`config.mk`:
```
export PLATFORM = asap7
export DESIGN_NAME = ball_mover
export DESIGN_NICKNAME = d
export VERILOG_FILES = /design/src/rtl/brick_pkg.sv /design/src/rtl/tick_divider.sv /design/src/rtl/ball_mover.sv
export SDC_FILE = /design/constraint.sdc
export NUM_CORES = 1
export LEC_CHECK = 0
export ABC_AREA = 1
export BUFFER_PORTS_ARGS = -buffer_cell BUFx2_ASAP7_75t_R
export CORE_MARGIN = 2
export CORE_UTILIZATION = 60
export CORNER = WC
export DETAILED_ROUTE_END_ITERATION = 8
export GPL_TIMING_DRIVEN = 1
export PLACE_DENSITY = 0.81
export SETUP_SLACK_MARGIN = 50.0
export SLEW_MARGIN = 40
export SYNTH_ARGS = -nofsm -noshare
export SYNTH_HDL_FRONTEND = slang
export SYNTH_HIERARCHICAL = 1
export SYNTH_MINIMUM_KEEP_SIZE = 0
export SYNTH_SLANG_ARGS = --single-unit
```
`constraint.sdc`:
```
# times in ps, capacitances in fF
create_clock -name clk -period 850 [get_ports clk]
set_input_delay 127.5 -clock clk [delete_from_list [all_inputs] [get_ports clk]]
set_output_delay 127.5 -clock clk [all_outputs]
set_load 5 [all_outputs]
```
`src/rtl/brick_pkg.sv`:
```
// Shared constants, colours and mover state encoding for the brick game datapath.
package brick_pkg;

    localparam int unsigned DEF_X_MAX = 160;
    localparam int unsigned DEF_Y_MAX = 120;
    localparam int unsigned COLOUR_W  = 3;
    localparam int unsigned COORD_W   = 10;

    localparam logic [COLOUR_W-1:0] BLACK = 3'b000;
    localparam logic [COLOUR_W-1:0] WHITE = 3'b111;

    typedef enum logic [2:0] {
        StIdle,
        StErase,
        StMove,
        StSettle,
        StDraw
    } mover_state_e;

    // One axis step, clamped so the position lands exactly on 0 or lim.
    // Arithmetic is one bit wider than a coordinate so the increment cannot wrap.
    function automatic logic [COORD_W-1:0] step_axis(
        input logic [COORD_W-1:0] pos,
        input logic               up,
        input logic [COORD_W:0]   step,
        input logic [COORD_W:0]   lim
    );
        logic [COORD_W:0] wide;
        wide = {1'b0, pos};
        if (up) begin
            return (wide + step > lim) ? COORD_W'(lim) : COORD_W'(wide + step);
        end
        return (wide < step) ? '0 : COORD_W'(wide - step);
    endfunction

endpackage

```
`src/rtl/tick_divider.sv`:
```
// Frame tick generator: counts enabled clocks and pulses once every TICK_DIV cycles.
module tick_divider #(
    parameter int unsigned TICK_DIV = 833334
) (
    input  logic clk,
    input  logic reset,
    input  logic enable,
    output logic tick
);

    localparam int unsigned   CntW    = (TICK_DIV > 1) ? $clog2(TICK_DIV) : 1;
    localparam logic [CntW-1:0] CntLast = CntW'(TICK_DIV - 1);

    logic [CntW-1:0] cnt_q, cnt_d;

    // Tick at the wrap; counter is held at zero while the game is stopped.
    always_comb begin
        tick  = enable && (cnt_q == CntLast);
        cnt_d = cnt_q + CntW'(1);
        if (!enable || tick) begin
            cnt_d = '0;
        end
    end

    // Counter register.
    always_ff @(posedge clk) begin
        if (reset) begin
            cnt_q <= '0;
        end else begin
            cnt_q <= cnt_d;
        end
    end

endmodule

```
`src/rtl/ball_mover.sv`:
```
// Ball position owner: steps the ball once per frame tick and erases/redraws the
// SIZE x SIZE square one pixel at a time through a req/ack plot interface.
module ball_mover
    import brick_pkg::*;
#(
    parameter int unsigned          X_MAX       = DEF_X_MAX,
    parameter int unsigned          Y_MAX       = DEF_Y_MAX,
    parameter int unsigned          SIZE        = 4,
    parameter int unsigned          STEP        = 1,
    parameter int unsigned          TICK_DIV    = 833334,
    parameter int unsigned          X_INIT      = 78,
    parameter int unsigned          Y_INIT      = 58,
    parameter logic [COLOUR_W-1:0]  BALL_COLOUR = WHITE
) (
    input  logic                clk,
    input  logic                reset,
    input  logic                enable,
    input  logic                x_du,
    input  logic                y_du,
    output logic [COORD_W-1:0]  x,
    output logic [COORD_W-1:0]  y,
    output logic                draw_req,
    output logic [COORD_W-1:0]  draw_x,
    output logic [COORD_W-1:0]  draw_y,
    output logic [COLOUR_W-1:0] draw_colour,
    input  logic                draw_ack,
    output logic                busy
);

    localparam int unsigned        PixW    = 4;
    localparam logic [PixW-1:0]    PixLast = PixW'(SIZE - 1);
    localparam logic [COORD_W:0]   StepW   = (COORD_W + 1)'(STEP);
    localparam logic [COORD_W:0]   XLim    = (COORD_W + 1)'(X_MAX - SIZE);
    localparam logic [COORD_W:0]   YLim    = (COORD_W + 1)'(Y_MAX - SIZE);

    mover_state_e         state_q, state_d;
    logic [COORD_W-1:0]   x_q, x_d, y_q, y_d;
    logic [PixW-1:0]      px_q, px_d, py_q, py_d;
    logic                 settle_q, settle_d;
    logic                 pending_q, pending_d;
    logic                 draw_req_q, draw_req_d;
    logic [COORD_W-1:0]   draw_x_q, draw_x_d, draw_y_q, draw_y_d;
    logic [COLOUR_W-1:0]  draw_colour_q, draw_colour_d;
    logic                 tick;
    logic                 accept;

    tick_divider #(
        .TICK_DIV (TICK_DIV)
    ) u_tick_divider (
        .clk    (clk),
        .reset  (reset),
        .enable (enable),
        .tick   (tick)
    );

    // Sequencer: pending capture, pixel walk, move and settle, plus registered plot outputs.
    always_comb begin
        state_d       = state_q;
        x_d           = x_q;
        y_d           = y_q;
        px_d          = px_q;
        py_d          = py_q;
        settle_d      = settle_q;
        pending_d     = pending_q;
        draw_x_d      = draw_x_q;
        draw_y_d      = draw_y_q;
        draw_colour_d = draw_colour_q;
        draw_req_d    = 1'b0;
        accept        = draw_req_q && draw_ack;

        // A tick while already pending is simply absorbed.
        if (tick) begin
            pending_d = 1'b1;
        end

        case (state_q)
            StIdle: begin
                if (pending_q) begin
                    state_d   = StErase;
                    pending_d = 1'b0;
                end
            end
            StErase, StDraw: begin
                if (accept) begin
                    if (px_q == PixLast) begin
                        px_d = '0;
                        if (py_q == PixLast) begin
                            py_d    = '0;
                            state_d = (state_q == StErase) ? StMove : StIdle;
                        end else begin
                            py_d = py_q + PixW'(1);
                        end
                    end else begin
                        px_d = px_q + PixW'(1);
                    end
                end
            end
            StMove: begin
                x_d      = step_axis(x_q, x_du, StepW, XLim);
                y_d      = step_axis(y_q, y_du, StepW, YLim);
                settle_d = 1'b0;
                state_d  = StSettle;
            end
            StSettle: begin
                // Two cycles so the direction logic sees the new position first.
                if (settle_q) begin
                    settle_d = 1'b0;
                    state_d  = StDraw;
                end else begin
                    settle_d = 1'b1;
                end
            end
            default: begin
                state_d = StIdle;
            end
        endcase

        // Plot outputs are registered from the next state so ack never reaches req directly.
        if (state_d == StErase || state_d == StDraw) begin
            draw_req_d    = 1'b1;
            draw_x_d      = x_q + COORD_W'(px_d);
            draw_y_d      = y_q + COORD_W'(py_d);
            draw_colour_d = (state_d == StErase) ? BLACK : BALL_COLOUR;
        end
    end

    // State and datapath registers; reset starts a full redraw at the home position.
    always_ff @(posedge clk) begin
        if (reset) begin
            state_q       <= StDraw;
            x_q           <= COORD_W'(X_INIT);
            y_q           <= COORD_W'(Y_INIT);
            px_q          <= '0;
            py_q          <= '0;
            settle_q      <= 1'b0;
            pending_q     <= 1'b0;
            draw_req_q    <= 1'b0;
            draw_x_q      <= '0;
            draw_y_q      <= '0;
            draw_colour_q <= '0;
        end else begin
            state_q       <= state_d;
            x_q           <= x_d;
            y_q           <= y_d;
            px_q          <= px_d;
            py_q          <= py_d;
            settle_q      <= settle_d;
            pending_q     <= pending_d;
            draw_req_q    <= draw_req_d;
            draw_x_q      <= draw_x_d;
            draw_y_q      <= draw_y_d;
            draw_colour_q <= draw_colour_d;
        end
    end

    assign x           = x_q;
    assign y           = y_q;
    assign draw_req    = draw_req_q;
    assign draw_x      = draw_x_q;
    assign draw_y      = draw_y_q;
    assign draw_colour = draw_colour_q;
    assign busy        = (state_q != StIdle);

endmodule

```
==> results of run 1 <==
power by group through the flow:
stage | Combinational (µW) | Sequential [µW] | Clock, µW
after floorplan | 11.0 | 86.8 | 0
after global placement | 12.7 | 86.8 | 0
after detailed placement | 13.3 | 86.8 | 0
after CTS | 13.3 | 83.5 | 63.1
after global routing | 13.7 | 83.5 | 65.4
final | 13.1 | 83.5 | 62.6
final timing paths:
| kind | startpoint | endpoint | slack (ps) | cells after the start |
|---|---|---|---|---|
| worst max-delay path | state_q[0] | draw_x[8] | 91 | 15 |
| worst min-delay path | reset | u_tick_divider/cnt_q[1] | 83 | 4 |
| worst max register to register | state_q[0] | draw_x[8] | 91 | 15 |
| worst min register to register | draw_y[5] | draw_y[5] | 98 | 2 |
registers in the layout (all words and copies together), names as in the netlist:
name                  flops
y                        10
pending_q                 1
draw_y                   10
x                        10
settle_q                  1
u_tick_divider/cnt_q     20
draw_x                   10
draw_colour               1
draw_req                  1
px_q                      4
py_q                      4
state_q                   3
critical path, delay by kind of cell (launching register included):
family | cells | cell delay (ps)
and+or+nand+nor | 6 | 248
AOI/OAI and AO/OA | 3 | 137
adders and majority gates | 3 | 127
DFF | 1 | 127
xor gates and xnor gates | 1 | 57
buffers and inverters | 2 | 57
cells in the final DEF (no fill, tap or decap), types with 2 or more instances in the layout:
master / n
NOR3x1: 7
INVx2: 8
BUFx2: 55
NOR2x2: 17
NOR2x1: 65
DFFHQNx1: 75
AOI21x1: 38
INVx1: 94
NAND3x1: 18
BUFx4: 9
NAND2x2: 4
AND2x2: 23
INVx3: 2
AND4x1: 6
BUFx6f: 2
AO21x1: 41
NAND2x1: 44
OAI21x1: 27
OA21x2: 35
XOR2x2: 30
OA211x2: 8
OR3x1: 7
BUFx4f: 2
XNOR2x2: 3
AOI221x1: 2
AND3x1: 23
BUFx3: 5
FAx1: 4
metrics by stage:
| step | worst slack, ps | total power [µW] | hold slack (ps) | util |
|---|---|---|---|---|
| CTS | 90.7 | 160 | 80.4 | 0.673 |
| floorplan | 122 | 97.8 | 95.0 | - |
| global route | 55.6 | 163 | 79.9 | 0.673 |
| global placement | 110 | 99.5 | 98.4 | 0.650 |
| detailed placement | 94.7 | 100 | 98.2 | 0.656 |
| finish | 90.7 | 159 | 82.8 | 0.673 |
per-layer routing:
layer  vias to the layer above  routed length (µm)  global-route usage
M7                           -                   0                   0
M6                           0                   0                   0
M5                           0                  36              0.0155
M4                          46                 116              0.0266
M3                         229                 737               0.165
M2                        2739                 505               0.153
M1                        2050                   -                   -
cell type report:
type	count	area share
Clock buffer	14	0.0231
Clock inverter	2	0.00180
Inverter	103	0.0577
Multi-Input combinational cell	412	0.560
Sequential cell	75	0.270
Tap cell	80	0.0288
Timing Repair Buffer	61	0.0577
cell families after synthesis:
| group | after synthesis | share of synthesized area |
|---|---|---|
| flops | 75 | 0.290 |
| compound gates | 155 | 0.220 |
| xor+xnor | 34 | 0.0724 |
| simple gates | 219 | 0.297 |
| buf+inv | 138 | 0.110 |
| fa+ha+maj | 4 | 0.0108 |
==> run summary, run 1 <==
* 78.8 µm² — Area after DPL
* 0 — fin. max-slew vios
* 0.237 — Sw Ratio
* 1.32 GHz — Peak Freq
* 0 — number of hold buffers added after CTS
* 661 — fillcell total
* 0.290 — portion of synthesized cell area occupied by the leading cell type
* 75.5 µm² — post-synthesis cell area
* 0.893 — fraction of the cycle the final worst path needs
* 1400 µm — drt total wl
* 849 ps — Data arrival, critical path
* BUFx4 — Root Buffer
* 95 ps — Clock Latency Late Sink
* 6.53 ps — clk_skew
* NAND2x1 -> NOR2x1 -> OAI21x1 -> NOR2x1 -> XOR2x2 -> FAx1 -> INVx1 -> FAx1 -> INVx1 -> FAx1 -> AND3x1 -> AND3x1 -> NAND2x1 -> AO21x1 -> OA211x2 — sequence of cells on the critical path
* 939 ps — Critical Path RT
* DFFHQNx1 — Synth area leader
* 0.0748 — global-route usage over all layers
* 0 — residual antenna-violating net count after detailed routing
* 15.2 µm — die boundary width
* 127 ps — Max stage delay on crit path
* 759 ps — final critical path time including I/O delays and setup
* 5064 — vias post-DR
* 1.87 µm — per-cell routed wire length
* 672 — Net count, final
* 0.316 — fraction of final layout cells sized beyond drive strength 1
* 4818 — number of global-route vias before repair
* input pin to flop — class of the most critical hold timing path
* 0 — final-report hold violation count
* 24 — largest net degree at the start of global routing
* 0.525 — portion of total power attributed to sequential cells
* 0 — DRC violations left
* 75 — # clock sinks
* 0 — fraction of registers with async set/reset
* 9 — highest net fanout along the worst path
* 747 — final std cells w/o fill
* 37.7 µW — reported net switching power
* 120 µm² — area of the placeable core
* 1.06 µW — static leakage
* false — RSZ-0062 raised after global routing
* 21.9 µm² — register area
* DFFHQNx1 — Top FF cell, synth
* 2260 µm — wire length of the first global-routing pass
* 0.538 — final estimated routing congestion in global placement
* 0 — number of maximum-capacitance constraint violations
* INVx1 — cell with the most instances after synthesis
* 120 µW — design internal power
* 0.629 — initial core utilization
* 156 ps — Worst Tran Pin Value
* 3 — depth of the CTS H-tree
* 635 — synthesized net count
* 232 µm² — area of the die
* 0.121 µm² — synthesized area per cell
* 15.2 µm — die boundary height
* 6.78 — Avg Vias per Cell
* DFFHQNx1 29%, NOR2x1 7.5%, XOR2x2 6.4%, AOI21x1 5.9%, INVx1 5.5% — synth top area cells
* 1970 nW/µm² — PD cells
* 1140 µm — hpwl dp
* DFFHQNx1 — Critical Path Slowest Stage Cell
* complete, no violations — outcome
* 0 ps — Final TNS setup
* flop — type of destination of the critical path
* 2 — First-pass DRT Iterations
* 0 — Final setup viols
* 2 — clock buffer depth
* 33 — Synthesis Warnings
* 731 — number of placed instances with taps included
* 75 — synthesized flop and latch total
* 625 — synthesized netlist cell count
* 95 x INVx1, 75 x DFFHQNx1, 65 x NOR2x1 — Synth top cells by count
* 0 — number of cells upsized or downsized after cts
* 40 — Row Count
* 1.53 mV — maximum VDD drop
* 7.09% — Syn-to-layout area delta
* flop to flop — class of the most critical setup path
* 50 — number of buffers added on ports
* 36 ps — Worst-path clk slew
* 0 — count of antenna diodes in the layout
* 0.393 — portion of total power attributed to the clock network
* 0 — number of buffers inserted by post-CTS setup repair
* 80.9 µm² — area of all placed cells without fillers
* 38 — library cells used by synthesis
* flop — category of the worst setup path launch point
* FAx1 — library cell appearing most often on the critical path
* 0 — gr ovfl total
* 0.511 — worst rel slew slack
* 51 — total I/O pin count
* 0.082 — portion of total power attributed to combinational logic
* 85 — initial drt markers
* 9 — total CTS buffers
* 45.3 µm² — area occupied by multi-input gates
* 0.290 — proportion of synthesized chip area in sequential cells
* done — CTS tree
Note: power is estimated with default switching activity, not from simulation.
==> run 2: changes to the inputs <==
- ABC_AREA: 1 -> unset
==> run 2 against run 1 <==
Effect of this change: total power down 6.4%; clock skew grew 3.3 ps; final area is 9.7% lower; non-clock buffer count rose by 6; synthesized cell count is 8.6% lower; setup slack lost 17 ps; final cell count fell by 9.1%; register-to-register slack got worse by 17 ps; synthesized area fell by 9.7%; first-iteration DRC count rose by 130%; sequential share of layout area rose by 2.9 points; critical endpoint is now draw_x[9]; largest cell class unchanged.
==> run summary, run 2 <==
* complete, no violations — outcome
* 0.559 — portion of total power attributed to sequential cells
* 0.119 µm² — synthesized area per cell
* 0 — number of cells upsized or downsized after cts
* 20 — Largest register FFs
* 0 — fraction of registers with async set/reset
* 215 µm² — area of the die
* 8 — highest net fanout along the worst path
* 0.436 — worst rel slew slack
* 1.89 µm — per-cell routed wire length
* 75 — # clock sinks
* 2090 µm — wire length of the first global-routing pass
* DFFHQNx1 32%, AND3x1 5.3%, AO21x1 5.3%, BUFx2 4.8%, INVx1 4.6% — synth top area cells
* 4 — First-pass DRT Iterations
* flop — category of the worst setup path launch point
* 2040 nW/µm² — PD cells
* 1280 µm — drt total wl
* 0.914 — fraction of the cycle the final worst path needs
* 0.0724 — global-route usage over all layers
* 9.83 ps — clk_skew
* flop — type of destination of the critical path
* 7.08% — Syn-to-layout area delta
* 0.0120 — adder-cell share of the synthesized area
* 856 ps — Data arrival, critical path
* 9 — total CTS buffers
* 596 — fillcell total
* 0 — count of antenna diodes in the layout
* 48.6 ps — post-placement setup slack
* DFFHQNx1 — Synth area leader
* 38.3 µW — reported net switching power
* 571 — synthesized netlist cell count
* 50 — number of buffers added on ports
* 68.2 µm² — post-synthesis cell area
* simple AND/OR/NAND/NOR gates — dominant combinational cell family by area after synthesis
* 0.257 — Sw Ratio
* 0.321 — proportion of synthesized chip area in sequential cells
* 0 — gr ovfl total
* 110 µW — design internal power
* 75 — synthesized flop and latch total
* 0.321 — portion of synthesized cell area occupied by the leading cell type
* 0 — residual antenna-violating net count after detailed routing
* 4451 — number of global-route vias before repair
* BUFx2 — Root Buffer
* DFFHQNx1 — most common cell after layout, fill and taps aside
* 0.300 — simple-gate share of the synthesized area
* 0 — Final setup viols
* 2 — clock buffer depth
* 4888 — vias post-DR
* input pin to flop — class of the most critical hold timing path
* 40 — library cells used by synthesis
* flop to flop — class of the most critical setup path
* 0.628 — initial core utilization
* 0 — number of maximum-capacitance constraint violations
* 0 — DRC violations left
* 0.332 — fraction of final layout cells sized beyond drive strength 1
* 0 ps — Final TNS setup
* 0 — final-report hold violation count
* 101 ps — Clock Latency Late Sink
* 194 — initial drt markers
* 64 ps — Worst-path clk slew
* 608 — Net count, final
* 929 ps — Critical Path RT
* u_tick_divider/cnt_q — register with the most flip-flops
* 38 — Row Count
* 0.672 — final core utilization
* 30 — largest net degree at the start of global routing
* DFFHQNx1 — Top FF cell, synth
* 75 x DFFHQNx1, 71 x INVx1, 70 x BUFx2, 41 x AO21x1, 41 x AND3x1 — highest-count cells in the layout ignoring fill and taps
* 14.7 µm — die boundary width
* 51 — total I/O pin count
* 181 ps — Worst Tran Pin Value
* false — RSZ-0062 raised after global routing
* 7.20 — Avg Vias per Cell
* 0.978 mV — maximum VDD drop
* 1.02 µW — static leakage
* 777 ps — final critical path time including I/O delays and setup
* done — CTS tree
* 73.2 ps — final setup margin
* 581 — synthesized net count
* 0.363 — portion of total power attributed to the clock network
* 0.078 — portion of total power attributed to combinational logic
* 33 — Synthesis Warnings
* 0 — fin. max-slew vios
* 149 µW — overall power of the completed layout
* 0.558 — final estimated routing congestion in global placement
* DFFHQNx1 — cell with the most instances after synthesis
* 1.29 GHz — Peak Freq
* 0.0622 — xor/xnor cell area share of the yosys netlist
* 954 µm — hpwl dp
* 3 — depth of the CTS H-tree
* 0.200 — fraction of the mapped netlist area in compound gates
* 46.1 ps — final hold slack
* 14.7 µm — die boundary height
* 109 µm² — area of the placeable core
* 75 x DFFHQNx1, 71 x INVx1, 45 x BUFx2 — Synth top cells by count
run 2: cells by family (layout without fill, tap and decap cells):
family | count (synthesis) | in the layout
and+or+nand+nor | 222 | 222
adders and majority gates | 4 | 4
buffers and inverters | 122 | 154
AOI/OAI and AO/OA | 122 | 122
DFF | 75 | 75
xor gates and xnor gates | 26 | 26
run 2: worst paths after layout:
check | slack, ps | endpoint | from | depth (start not counted)
worst max-delay path | 73 | draw_x[9] | state_q[2] | 15
worst min register to register | 93 | draw_y[6] | draw_y[6] | 2
worst min-delay path | 46 | u_tick_divider/cnt_q[0] | enable | 2
worst max register to register | 73 | draw_x[9] | state_q[2] | 15
run 2: routing by layer:
metal	GRT usage	wire length, µm
M2	0.176	501
M3	0.139	617
M4	0.0216	137
M5	0.0158	24
M6	0	0
M7	0	0
run 2: power by group through the flow:
stage,sequential (µW),clock [µW],combinational (µW)
6_report,83.3,54.0,11.7
5_1_grt,83.4,57.3,12.2
4_1_cts,83.3,54.2,11.7
3_5_place_dp,86.7,0,11.6
3_3_place_gp,86.7,0,11.3
2_1_floorplan,86.6,0,9.86
run 2: layout make-up:
class	instances	area (µm²)	share of cell area
clock buffer	12	1.33	0.0182
clock inverter	4	0.350	0.00479
inverter	71	3.11	0.0425
multi-input combinational	374	39.1	0.536
sequential	75	21.9	0.300
tap	76	2.22	0.0304
timing repair buffer	67	5.03	0.0689
run 2: critical path: stages (launching register included):
cell and delay [ps]:
DFFHQNx1 100, BUFx2 55, XOR2x1 49, AND4x1 49, AO21x1 55, FAx1 42
INVx1 31, FAx1 35, INVx1 33, FAx1 58, NAND2x1 37, OR4x1 70
OR2x2 41, XNOR2x2 43, AO21x1 26, AND2x2 29
run 2: timing repair:
item                                    CTS  global route
hold buffers                              0             0
setup buffers                             0             1
endpoints found under the setup margin    0             1
run 2: through the flow:
| step | std cells | area (µm²) |
|---|---|---|
| CTS | 678 | 72.9 |
| floorplan | 571 | 68.2 |
| finish | 679 | 73.0 |
| detailed placement | 662 | 71.3 |
| global route | 679 | 73.0 |
| global placement | 655 | 70.6 |
